<file path="src/rtl/tlul_host_arb_pkg.sv">
// Arbiter-specific shared types.
package tlul_host_arb_pkg;

  typedef enum logic {
    ArbIdle   = 1'b0,
    ArbLocked = 1'b1
  } arb_state_e;

endpackage

</file>
<file path="src/rtl/tlul_pkg.sv">
// TL-UL channel structs shared by every TL-UL block in the slice.
package tlul_pkg;

  localparam int TL_AIW = 8;
  localparam int TL_AW  = 32;
  localparam int TL_DW  = 32;
  localparam int TL_DBW = TL_DW / 8;
  localparam int TL_SZW = 2;
  localparam int TL_DIW = 1;

  typedef struct packed {
    logic              a_valid;
    logic [2:0]        a_opcode;
    logic [2:0]        a_param;
    logic [TL_SZW-1:0] a_size;
    logic [TL_AIW-1:0] a_source;
    logic [TL_AW-1:0]  a_address;
    logic [TL_DBW-1:0] a_mask;
    logic [TL_DW-1:0]  a_data;
    logic              d_ready;
  } tl_h2d_t;

  typedef struct packed {
    logic              d_valid;
    logic [2:0]        d_opcode;
    logic [2:0]        d_param;
    logic [TL_SZW-1:0] d_size;
    logic [TL_AIW-1:0] d_source;
    logic [TL_DIW-1:0] d_sink;
    logic [TL_DW-1:0]  d_data;
    logic              d_error;
    logic              a_ready;
  } tl_d2h_t;

endpackage

</file>
<file path="src/rtl/tlul_host_arb_if.sv">
// Bundles the M host ports, the shared device port and the arbiter status outputs.
interface tlul_host_arb_if #(
  parameter int M = 2
);
  import tlul_pkg::*;

  tl_h2d_t        tl_h_i [M];
  tl_d2h_t        tl_h_o [M];
  tl_h2d_t        tl_d_o;
  tl_d2h_t        tl_d_i;
  logic [M-1:0]   grant_o;
  logic           route_err_o;

  modport slave (
    input  tl_h_i, tl_d_i,
    output tl_h_o, tl_d_o, grant_o, route_err_o
  );

  modport master (
    output tl_h_i, tl_d_i,
    input  tl_h_o, tl_d_o, grant_o, route_err_o
  );

endinterface

</file>
<file path="src/rtl/tlul_host_arb_rr_pick.sv">
// Combinational round-robin picker: first set bit of eligible_i at or after ptr_i, wrapping.
module tlul_rr_pick #(
  parameter  int N    = 2,
  localparam int IdxW = (N > 1) ? $clog2(N) : 1
) (
  input  logic [N-1:0]    eligible_i,
  input  logic [IdxW-1:0] ptr_i,
  output logic            valid_o,
  output logic [IdxW-1:0] idx_o
);

  logic [IdxW-1:0] cand;

  // Scanning from the farthest candidate back lets the closest one win last.
  always_comb begin
    valid_o = 1'b0;
    idx_o   = '0;
    cand    = '0;
    for (int k = N - 1; k >= 0; k--) begin
      cand = IdxW'((int'(ptr_i) + k) % N);
      if (eligible_i[cand]) begin
        valid_o = 1'b1;
        idx_o   = cand;
      end
    end
  end

endmodule

</file>
<file path="src/rtl/tlul_host_arb.sv">
// Round-robin M:1 TL-UL host arbiter with grant locking, outstanding limits
// and source-ID tagging for routing D responses back to the issuing host.
module tlul_host_arb
  import tlul_pkg::*;
  import tlul_host_arb_pkg::*;
#(
  parameter int M              = 2,
  parameter int MaxOutstanding = 2
) (
  input  logic           clk_i,
  input  logic           rst_i,
  tlul_host_arb_if.slave bus
);

  localparam int IdW  = $clog2(M);
  localparam int OutW = $clog2(MaxOutstanding + 1);

  arb_state_e      state_q, state_d;
  logic [IdW-1:0]  rr_ptr_q, rr_ptr_d;
  logic [IdW-1:0]  lock_idx_q, lock_idx_d;
  logic [OutW-1:0] cnt_q [M];
  logic [OutW-1:0] cnt_d [M];

  logic [M-1:0]    eligible;
  logic            pick_valid;
  logic [IdW-1:0]  pick_idx;
  logic            sel_valid;
  logic [IdW-1:0]  sel_idx;
  logic            a_hs;
  logic [M-1:0]    a_inc;
  logic [M-1:0]    d_hs;
  logic [IdW-1:0]  d_idx;
  logic            d_idx_ok;

  function automatic logic [IdW-1:0] next_idx(input logic [IdW-1:0] i);
    return (int'(i) == M - 1) ? '0 : i + 1'b1;
  endfunction

  always_comb begin
    for (int i = 0; i < M; i++) begin
      eligible[i] = bus.tl_h_i[i].a_valid && (cnt_q[i] < OutW'(MaxOutstanding));
    end
  end

  tlul_rr_pick #(
    .N (M)
  ) u_pick (
    .eligible_i (eligible),
    .ptr_i      (rr_ptr_q),
    .valid_o    (pick_valid),
    .idx_o      (pick_idx)
  );

  // A locked grant ignores eligibility: the host must hold a_valid until accepted.
  always_comb begin
    sel_valid = 1'b0;
    sel_idx   = '0;
    if (!rst_i) begin
      if (state_q == ArbLocked) begin
        sel_valid = 1'b1;
        sel_idx   = lock_idx_q;
      end else begin
        sel_valid = pick_valid;
        sel_idx   = pick_idx;
      end
    end
  end

  always_comb begin
    bus.tl_d_o      = '0;
    bus.grant_o     = '0;
    bus.route_err_o = 1'b0;
    for (int i = 0; i < M; i++) begin
      bus.tl_h_o[i] = '0;
    end
    a_hs     = 1'b0;
    a_inc    = '0;
    d_hs     = '0;
    d_idx    = bus.tl_d_i.d_source[IdW-1:0];
    d_idx_ok = (int'(d_idx) < M);

    if (sel_valid) begin
      bus.grant_o[sel_idx]  = 1'b1;
      bus.tl_d_o            = bus.tl_h_i[sel_idx];
      bus.tl_d_o.a_source   = (bus.tl_h_i[sel_idx].a_source << IdW) | TL_AIW'(sel_idx);
      bus.tl_d_o.d_ready    = 1'b0;
      a_hs                  = bus.tl_h_i[sel_idx].a_valid && bus.tl_d_i.a_ready;
      a_inc[sel_idx]        = a_hs;
    end

    // Responses carrying an index with no host behind it are drained and flagged.
    if (!rst_i) begin
      if (d_idx_ok) begin
        bus.tl_d_o.d_ready         = bus.tl_h_i[d_idx].d_ready;
        bus.tl_h_o[d_idx]          = bus.tl_d_i;
        bus.tl_h_o[d_idx].d_source = bus.tl_d_i.d_source >> IdW;
        bus.tl_h_o[d_idx].a_ready  = 1'b0;
        d_hs[d_idx]                = bus.tl_d_i.d_valid && bus.tl_h_i[d_idx].d_ready;
      end else begin
        bus.tl_d_o.d_ready = 1'b1;
        bus.route_err_o    = bus.tl_d_i.d_valid;
      end
    end

    if (sel_valid) begin
      bus.tl_h_o[sel_idx].a_ready = bus.tl_d_i.a_ready;
    end
  end

  always_comb begin
    state_d    = state_q;
    rr_ptr_d   = rr_ptr_q;
    lock_idx_d = lock_idx_q;
    case (state_q)
      ArbIdle: begin
        if (pick_valid) begin
          if (a_hs) begin
            rr_ptr_d = next_idx(pick_idx);
          end else begin
            state_d    = ArbLocked;
            lock_idx_d = pick_idx;
          end
        end
      end
      ArbLocked: begin
        if (a_hs) begin
          state_d  = ArbIdle;
          rr_ptr_d = next_idx(lock_idx_q);
        end
      end
      default: state_d = ArbIdle;
    endcase
  end

  always_comb begin
    for (int i = 0; i < M; i++) begin
      cnt_d[i] = cnt_q[i];
      if (a_inc[i] && !d_hs[i]) begin
        cnt_d[i] = cnt_q[i] + 1'b1;
      end else if (!a_inc[i] && d_hs[i]) begin
        cnt_d[i] = cnt_q[i] - 1'b1;
      end
    end
  end

  always_ff @(posedge clk_i or posedge rst_i) begin
    if (rst_i) begin
      state_q    <= ArbIdle;
      rr_ptr_q   <= '0;
      lock_idx_q <= '0;
      for (int i = 0; i < M; i++) begin
        cnt_q[i] <= '0;
      end
    end else begin
      state_q    <= state_d;
      rr_ptr_q   <= rr_ptr_d;
      lock_idx_q <= lock_idx_d;
      cnt_q      <= cnt_d;
    end
  end

endmodule
</file>
<file path="src/flat_wrapper.sv">
// flat-port wrapper written by rule: the top's interface ports become plain ports
module tlul_host_arb_flat import tlul_pkg::*; import tlul_host_arb_pkg::*;
#(
  parameter int M              = 2,
  parameter int MaxOutstanding = 2
)
  (clk_i, rst_i, bus_tl_h_i, bus_tl_d_i, bus_tl_h_o, bus_tl_d_o, bus_grant_o, bus_route_err_o);
  tlul_host_arb_if #(.M(M)) bus_i ();
  input  logic clk_i;
  input  logic rst_i;
  input wire logic [$bits(bus_i.tl_h_i)-1:0] bus_tl_h_i;
  input wire logic [$bits(bus_i.tl_d_i)-1:0] bus_tl_d_i;
  output wire logic [$bits(bus_i.tl_h_o)-1:0] bus_tl_h_o;
  output wire logic [$bits(bus_i.tl_d_o)-1:0] bus_tl_d_o;
  output wire logic [$bits(bus_i.grant_o)-1:0] bus_grant_o;
  output wire logic [$bits(bus_i.route_err_o)-1:0] bus_route_err_o;
  assign bus_i.tl_h_i = {>>{bus_tl_h_i}};
  assign bus_i.tl_d_i = bus_tl_d_i;
  assign bus_tl_h_o = {>>{bus_i.tl_h_o}};
  assign bus_tl_d_o = bus_i.tl_d_o;
  assign bus_grant_o = bus_i.grant_o;
  assign bus_route_err_o = bus_i.route_err_o;
  tlul_host_arb #(.M(M), .MaxOutstanding(MaxOutstanding)) u_core (.clk_i(clk_i), .rst_i(rst_i), .bus(bus_i));
endmodule
</file>
<file path="config.mk">
export PLATFORM = asap7
export DESIGN_NAME = tlul_host_arb_flat
export DESIGN_NICKNAME = d
export VERILOG_FILES = /design/src/rtl/tlul_host_arb_pkg.sv /design/src/rtl/tlul_pkg.sv /design/src/rtl/tlul_host_arb_if.sv /design/src/rtl/tlul_host_arb_rr_pick.sv /design/src/rtl/tlul_host_arb.sv /design/src/flat_wrapper.sv
export SDC_FILE = /design/constraint.sdc
export NUM_CORES = 1
export LEC_CHECK = 0
export ABC_AREA = 0
export CAP_MARGIN = 20
export CORE_AREA = 1.2 1.2 13.1 13.3
export CORNER = WC
export DETAILED_ROUTE_END_ITERATION = 6
export DIE_AREA = 0 0 14.3 14.5
export DONT_BUFFER_PORTS = 1
export PLACE_DENSITY = 0.37
export SLEW_MARGIN = 20
export SYNTH_ARGS = -nofsm -noshare
export SYNTH_HDL_FRONTEND = slang
export SYNTH_HIERARCHICAL = 1
export SYNTH_MINIMUM_KEEP_SIZE = 0
export SYNTH_SLANG_ARGS = --single-unit
</file>
<file path="constraint.sdc">
# times in ps, capacitances in fF
create_clock -name clk_i -period 510 [get_ports clk_i]
set_clock_uncertainty 5 [all_clocks]
set_input_delay 25.5 -clock clk_i [delete_from_list [all_inputs] [get_ports clk_i]]
set_output_delay 25.5 -clock clk_i [all_outputs]
set_load 2 [all_outputs]
</file>
==> After elaboration in Yosys (flattened, before gate mapping) <==
Cells that the tools add are included.
{ "classes": {"n_addsub": 7, "mul": 0, "div": 0, "magnitude_cmp": 12, "eq_ne": 3, "shifts": 0, "muxes": 54, "bitwise": 8, "reduce_logical": 20} }
{ "op_table": {"columns": ["operator", "n"], "rows": [
  ["$mux W86", 4],
  ["$bwmux W104", 3],
  ["$demux W52 S1", 4],
  ["$mux W104", 2],
  ["$and A104 B104 Y104", 1],
  ["$mux W52", 1],
  ["$mux W43", 1],
  ["$mux W1", 28],
  ["$mux W2", 7],
  ["$logic_and A1 B1 Y1", 12],
  ["$lt A1 B2 Y1 const B", 4],
  ["$or A8 B1 Y8", 1],
  ["$reduce_and A3 Y1", 2],
  ["$add A2 B1 Y2 const B", 2],
  ["$and A2 B2 Y2", 2],
  ["$ge A2 B2 Y1 const B", 2],
  ["$logic_not A1 Y1", 4],
  ["$lt A2 B1 Y1 const B", 2],
  ["$lt A2 B2 Y1 const B", 2],
  ["$ne A2 B1 Y1 const B", 2],
  ["$not A1 Y2", 2],
  ["$pmux W1 S2", 2],
  ["$reduce_bool A2 Y1", 2],
  ["$sub A2 B1 Y2 const B", 2],
  ["5 further kinds", 10]
]} }
{ "word_totals": {"regBits": 7, "latchBits": 0, "ram_bits": 0, "romBits": 0, "inputBits": 226, "output_inout_bits": 193, "wordCells": 109, "mem_count": 0} }

==> Depth between registers and ports, before layout <==
{ "logic_depth": {"word_depth": 19, "mapped_depth": 9, "ltp_nobuf": 9} }

==> Cells and area by module <==
Netlist, hierarchy kept.
{ "by_module_without_submodules": {"columns": ["mod", "n_inst", "cells_per_inst", "area_each_um2", "seq_area_each_um2"], "rows": [
  ["tlul_host_arb", 1, 284, 30.720, 2.654],
  ["tlul_rr_pick", 1, 3, 0.262, 0.000]
]} }

==> Least setup slack after synthesis <==
Ideal clock, no wire load.
{ "synth_timing": {"path_kind": "register to register", "from": "register u_core/cnt_q[3] (netlist name)", "to": "register u_core/cnt_q[3] (netlist name)", "setup_time_ps": 38.7, "arrival_time_ps": 415.4, "t_required_ps": 466.3, "setup_slack_ps": 50.9, "stages_incl_launch_ff": 9, "n_path_buf": 0, "period_less_slack_ps": 459.1, "path_cell_list": "DFFASRHQNx1 -> AND2x2 -> OR2x4 -> NAND2x1 -> NOR2x1 -> OA21x2 -> OA211x2 -> OAI22x1 -> XNOR2x1"} }
{ "synth_between": {"elab_cells_between_ends": 34, "classes_between": "add/sub: 2; order compare: 3; mux: 20; bitwise: 2; reduce/logical: 7"} }
{ "synth_lines": {"columns": ["item", "line", "rtl"], "rows": [
  ["start, declared", "tlul_host_arb.sv:21", "logic [OutW-1:0] cnt_q [M];"],
  ["start signal, assigned", "tlul_host_arb.sv:158", "cnt_q <= cnt_d;"],
  ["$lt A2 B2 Y1 (*)", "tlul_host_arb.sv:41", "eligible[i] = bus.tl_h_i[i].a_valid && (cnt_q[i] < OutW'(MaxOutstanding));"],
  ["$logic_and A1 B1 Y1 (*)", "tlul_host_arb.sv:41", null],
  ["net u_core.eligible[0]", "tlul_host_arb.sv:24", "logic [M-1:0] eligible;"],
  ["$mux W1 (implied by the code) (2 in series)", "tlul_host_arb_rr_pick.sv:21", "if (eligible_i[cand]) begin"],
  ["$mux W1", "tlul_host_arb_rr_pick.sv:21", null],
  ["$mux W1 (*)", "tlul_host_arb_rr_pick.sv:21", null],
  ["net u_core.pick_valid", "tlul_host_arb.sv:25", "logic pick_valid;"],
  ["$mux W1 (*)", "tlul_host_arb.sv:59", "if (state_q == ArbLocked) begin"],
  ["$mux W1 (*)", "tlul_host_arb.sv:58", "if (!rst_i) begin"],
  ["$mux W2 (*)", "tlul_host_arb.sv:82", "if (sel_valid) begin"],
  ["$logic_not A1 Y1", "tlul_host_arb.sv:140", "end else if (!a_inc[i] && d_hs[i]) begin"],
  ["$logic_and A1 B1 Y1", "tlul_host_arb.sv:140", null],
  ["$reduce_bool A2 Y1 (no source line)", null, null]
]} }
Mark *: on every way through the listed nets, which the timed path passes. The rest lies on a longest branch. The select of a mux whose other input is x is not followed.
A chain may end at the register's enable or synchronous reset.

==> Worst setup path in the final report <==
{ "layout_timing": {"from": "register u_core/cnt_q[3] (netlist name)", "to": "output bus_tl_d_o[28]"} }
{ "layout_between": {"elab_cells_between_ends": 19, "classes_between": "order compare: 1; mux: 16; bitwise: 1; reduce/logical: 1"} }
{ "layout_lines": {"columns": ["item", "line", "rtl"], "rows": [
  ["$lt A2 B2 Y1 (*)", "tlul_host_arb.sv:41", null],
  ["$logic_and A1 B1 Y1 (*)", "tlul_host_arb.sv:41", null],
  ["net u_core.eligible[0]", "tlul_host_arb.sv:24", null],
  ["$mux W1 (implied by the code) (2 in series)", "tlul_host_arb_rr_pick.sv:21", null],
  ["$mux W1", "tlul_host_arb_rr_pick.sv:21", null],
  ["$mux W1 (*)", "tlul_host_arb_rr_pick.sv:21", null],
  ["net u_core.pick_valid", "tlul_host_arb.sv:25", null],
  ["$mux W1 (*)", "tlul_host_arb.sv:59", null],
  ["$mux W1 (*)", "tlul_host_arb.sv:58", null],
  ["$mux W86 (*)", "tlul_host_arb.sv:82", null],
  ["end, declared", "flat_wrapper.sv:14", "output wire logic [$bits(bus_i.tl_d_o)-1:0] bus_tl_d_o;"]
]} }
Marks and branches as above.

==> flow_summary.ini <==
[placed_design]
numPortBuffers = 0
hpwl_um = 1200
dp_slack_ps = 8.86
routabilityCongestion = 0.591

[die]
ioPinCount = 419
die_y_um = 14.5
dieArea_um2 = 207
coreArea_um2 = 140
start_util = 0.221
row_count = 44
die_w_um = 14.3

[critical_path]
cp_slowest_stage_delay_ps = 90
cp.buffers_inverters = 1
reg2reg_slack_ps = 56
worstSetupPathType = reg -> out
critPathRequiredTime_ps = 480
cp_max_fo = 86
arrival_ps = 463
start_kind = flip-flop
critPathTopFamily = simple AND/OR/NAND/NOR gates
cp-end-kind = primary output
crit_slowest_cell = DFFASRHQNx1
cp_cell_sequence = AND2x2 > OR2x4 > NAND2x2 > NOR2x1 > OA21x2 > BUFx12f > AO22x2

[grt]
grt_usage = 0.0703
grt_pass1_wl_um = 1870
grt_max_degree = 87
grt_pass1_vias = 3025
gr-total-overflow = 0

[clocking]
clock_sinks = 7
cts_root_buffer = BUFx4
htree_levels = 1
clk_latency_ps = 65
clk_path_buf_depth = 2
cts_tree = built
clk_pin_slew_ps = 19
cts_buffers = 3

[sta]
fmax_ghz = 2.02
fin_crit_ps = 494
layout_setup_ws_ps = 16.1
finalSetupViolations = 0
slew_headroom = 0.242
hold_viol = 0
tightest_slew_ps = 243
drv_slew = 0
fin_crit_sh = 0.968
rsz0062_at_grt = yes

[detailed_routing]
wl_um = 1360
vias = 3081
drtAntennaViolNets = 0
drc = 0
wl_per_cell_um = 3.79
drt_pass1_iterations = 2
drt-initial-drc-count = 30
vias_per_cell = 8.58

[yosys]
synth_top_area_share = 0.352
yosys.area.top_type = AO22x1
synthArstFlopShare = 1.00
synth_cells = 287
syn_area_um2 = 31.0
yosysWarnings = 34
ys_seq_area_frac = 0.0856
syn_area_per_cell_um2 = 0.108
synthTopCellsByArea = AO22x1, AND2x2, AND3x1
synth_flop_cell = DFFASRHQNx1
synth_most_common_cell = AO22x1
synth_cell_types = 29
synth_commonest_cells = AO22x1, AND2x2, AND3x1, BUFx2, NOR2x1
synth-seq-cells = 7

[layout]
nets = 498
fin_util = 0.234
fillers = 581
drive_above_1_share = 0.443
areaGrowthSynthToFinish_pct = 6.12
num_antenna_cells = 0

[power_and_ir_drop]
max-vdd-ir-drop_v = 0.00144
power_uw = 230
p_per_area_mw_per_mm2 = 7010
p_leak_uw = 0.362

[run_status]
status = finished clean

[worst_hold_path]
hold_class = in -> reg

[job]
cap_viol_max_count = 0
[area by class of cell]
cell class | count | area [um2] | share of cell area
Tie cell | 10 | 0.437 | 0.0133
Clock buffer | 4 | 0.379 | 0.0115
Inverter | 7 | 0.350 | 0.0106
Tap cell | 88 | 2.57 | 0.0780
Multi-Input combinational cell | 232 | 25.4 | 0.771
Sequential cell | 7 | 2.65 | 0.0807
Timing Repair Buffer | 11 | 1.14 | 0.0346
[timing repair]
action | 4_1_cts | 5_1_grt
gates resized for setup | 30 | 6
gates cloned | 0 | 0
endpoints found under the hold margin | 9 | 0
pin swaps | 1 | 2
endpoints found under the setup margin | 84 | 71
hold buffers | 3 | 0
setup buffers | 2 | 1
[metrics by stage]
step / hold WS [ps] / TNS (ps) / area, um2 / instances
3_3_place_gp: 8.93 / 0 / 31.4 / 349
5_1_grt: 2.12 / -61.6 / 32.9 / 359
6_report: 2.09 / 0 / 32.9 / 359
4_1_cts: 2.98 / 0 / 32.6 / 358
3_5_place_dp: 8.63 / 0 / 31.4 / 349
2_1_floorplan: 46.9 / 0 / 31.3 / 295
[metal layers]
layer | vias to the layer above | routed length [um] | GRT usage
M1 | 1006 | - | -
M2 | 1361 | 363 | 0.116
M3 | 506 | 483 | 0.114
M4 | 208 | 312 | 0.0716
M5 | 0 | 200 | 0.0519
M6 | 0 | 0 | 0
M7 | - | 0 | 0
[cells by family after synthesis]
kind of cell           Yosys count  share of synthesized area
AO/OA/AOI/OAI                   97                      0.401
XOR/XNOR                         6                     0.0320
buffers and inverters           46                      0.109
flip-flops                       7                     0.0856
other                            2                    0.00282
AND/OR/NAND/NOR                129                      0.369
[state kept, by name (all words and copies together), names as in the netlist]
signal             cells
u_core/cnt_q           4
u_core/rr_ptr_q        1
u_core/state_q         1
u_core/lock_idx_q      1
[power by group]
group          internal (uW)  switching (uW)  leakage (uW)
clock                   9.69            4.62       0.00589
sequential              23.2            6.11        0.0179
combinational           76.3             110         0.339
total                    109             121         0.362
[worst paths after layout]
check / startpoint / end / cells past startpoint
setup / recovery: u_core/cnt_q[3] / bus_tl_d_o[28] / 7
hold / removal: bus_tl_h_i[85] / u_core/cnt_q[0] / 2
setup reg to reg: u_core/cnt_q[3] / u_core/cnt_q[1] / 9
hold reg to reg: u_core/cnt_q[1] / u_core/cnt_q[1] / 2
max in group asynchronous: rst_i / u_core/cnt_q[0] / 3
min in group asynchronous: rst_i / u_core/cnt_q[2] / 3
[placed cells by master (no fill, tap or decap), types with 5 or more instances in the layout]
cell and n:
AO22x1 54, AO22x2 29, AND2x2 57, INVx1 5
TIEHIx1 7, AND3x1 54, DFFASRHQNx1 7, NOR2x1 9
BUFx2 9, OA21x2 5
No activity file was read; power rests on OpenSTA's default activity.
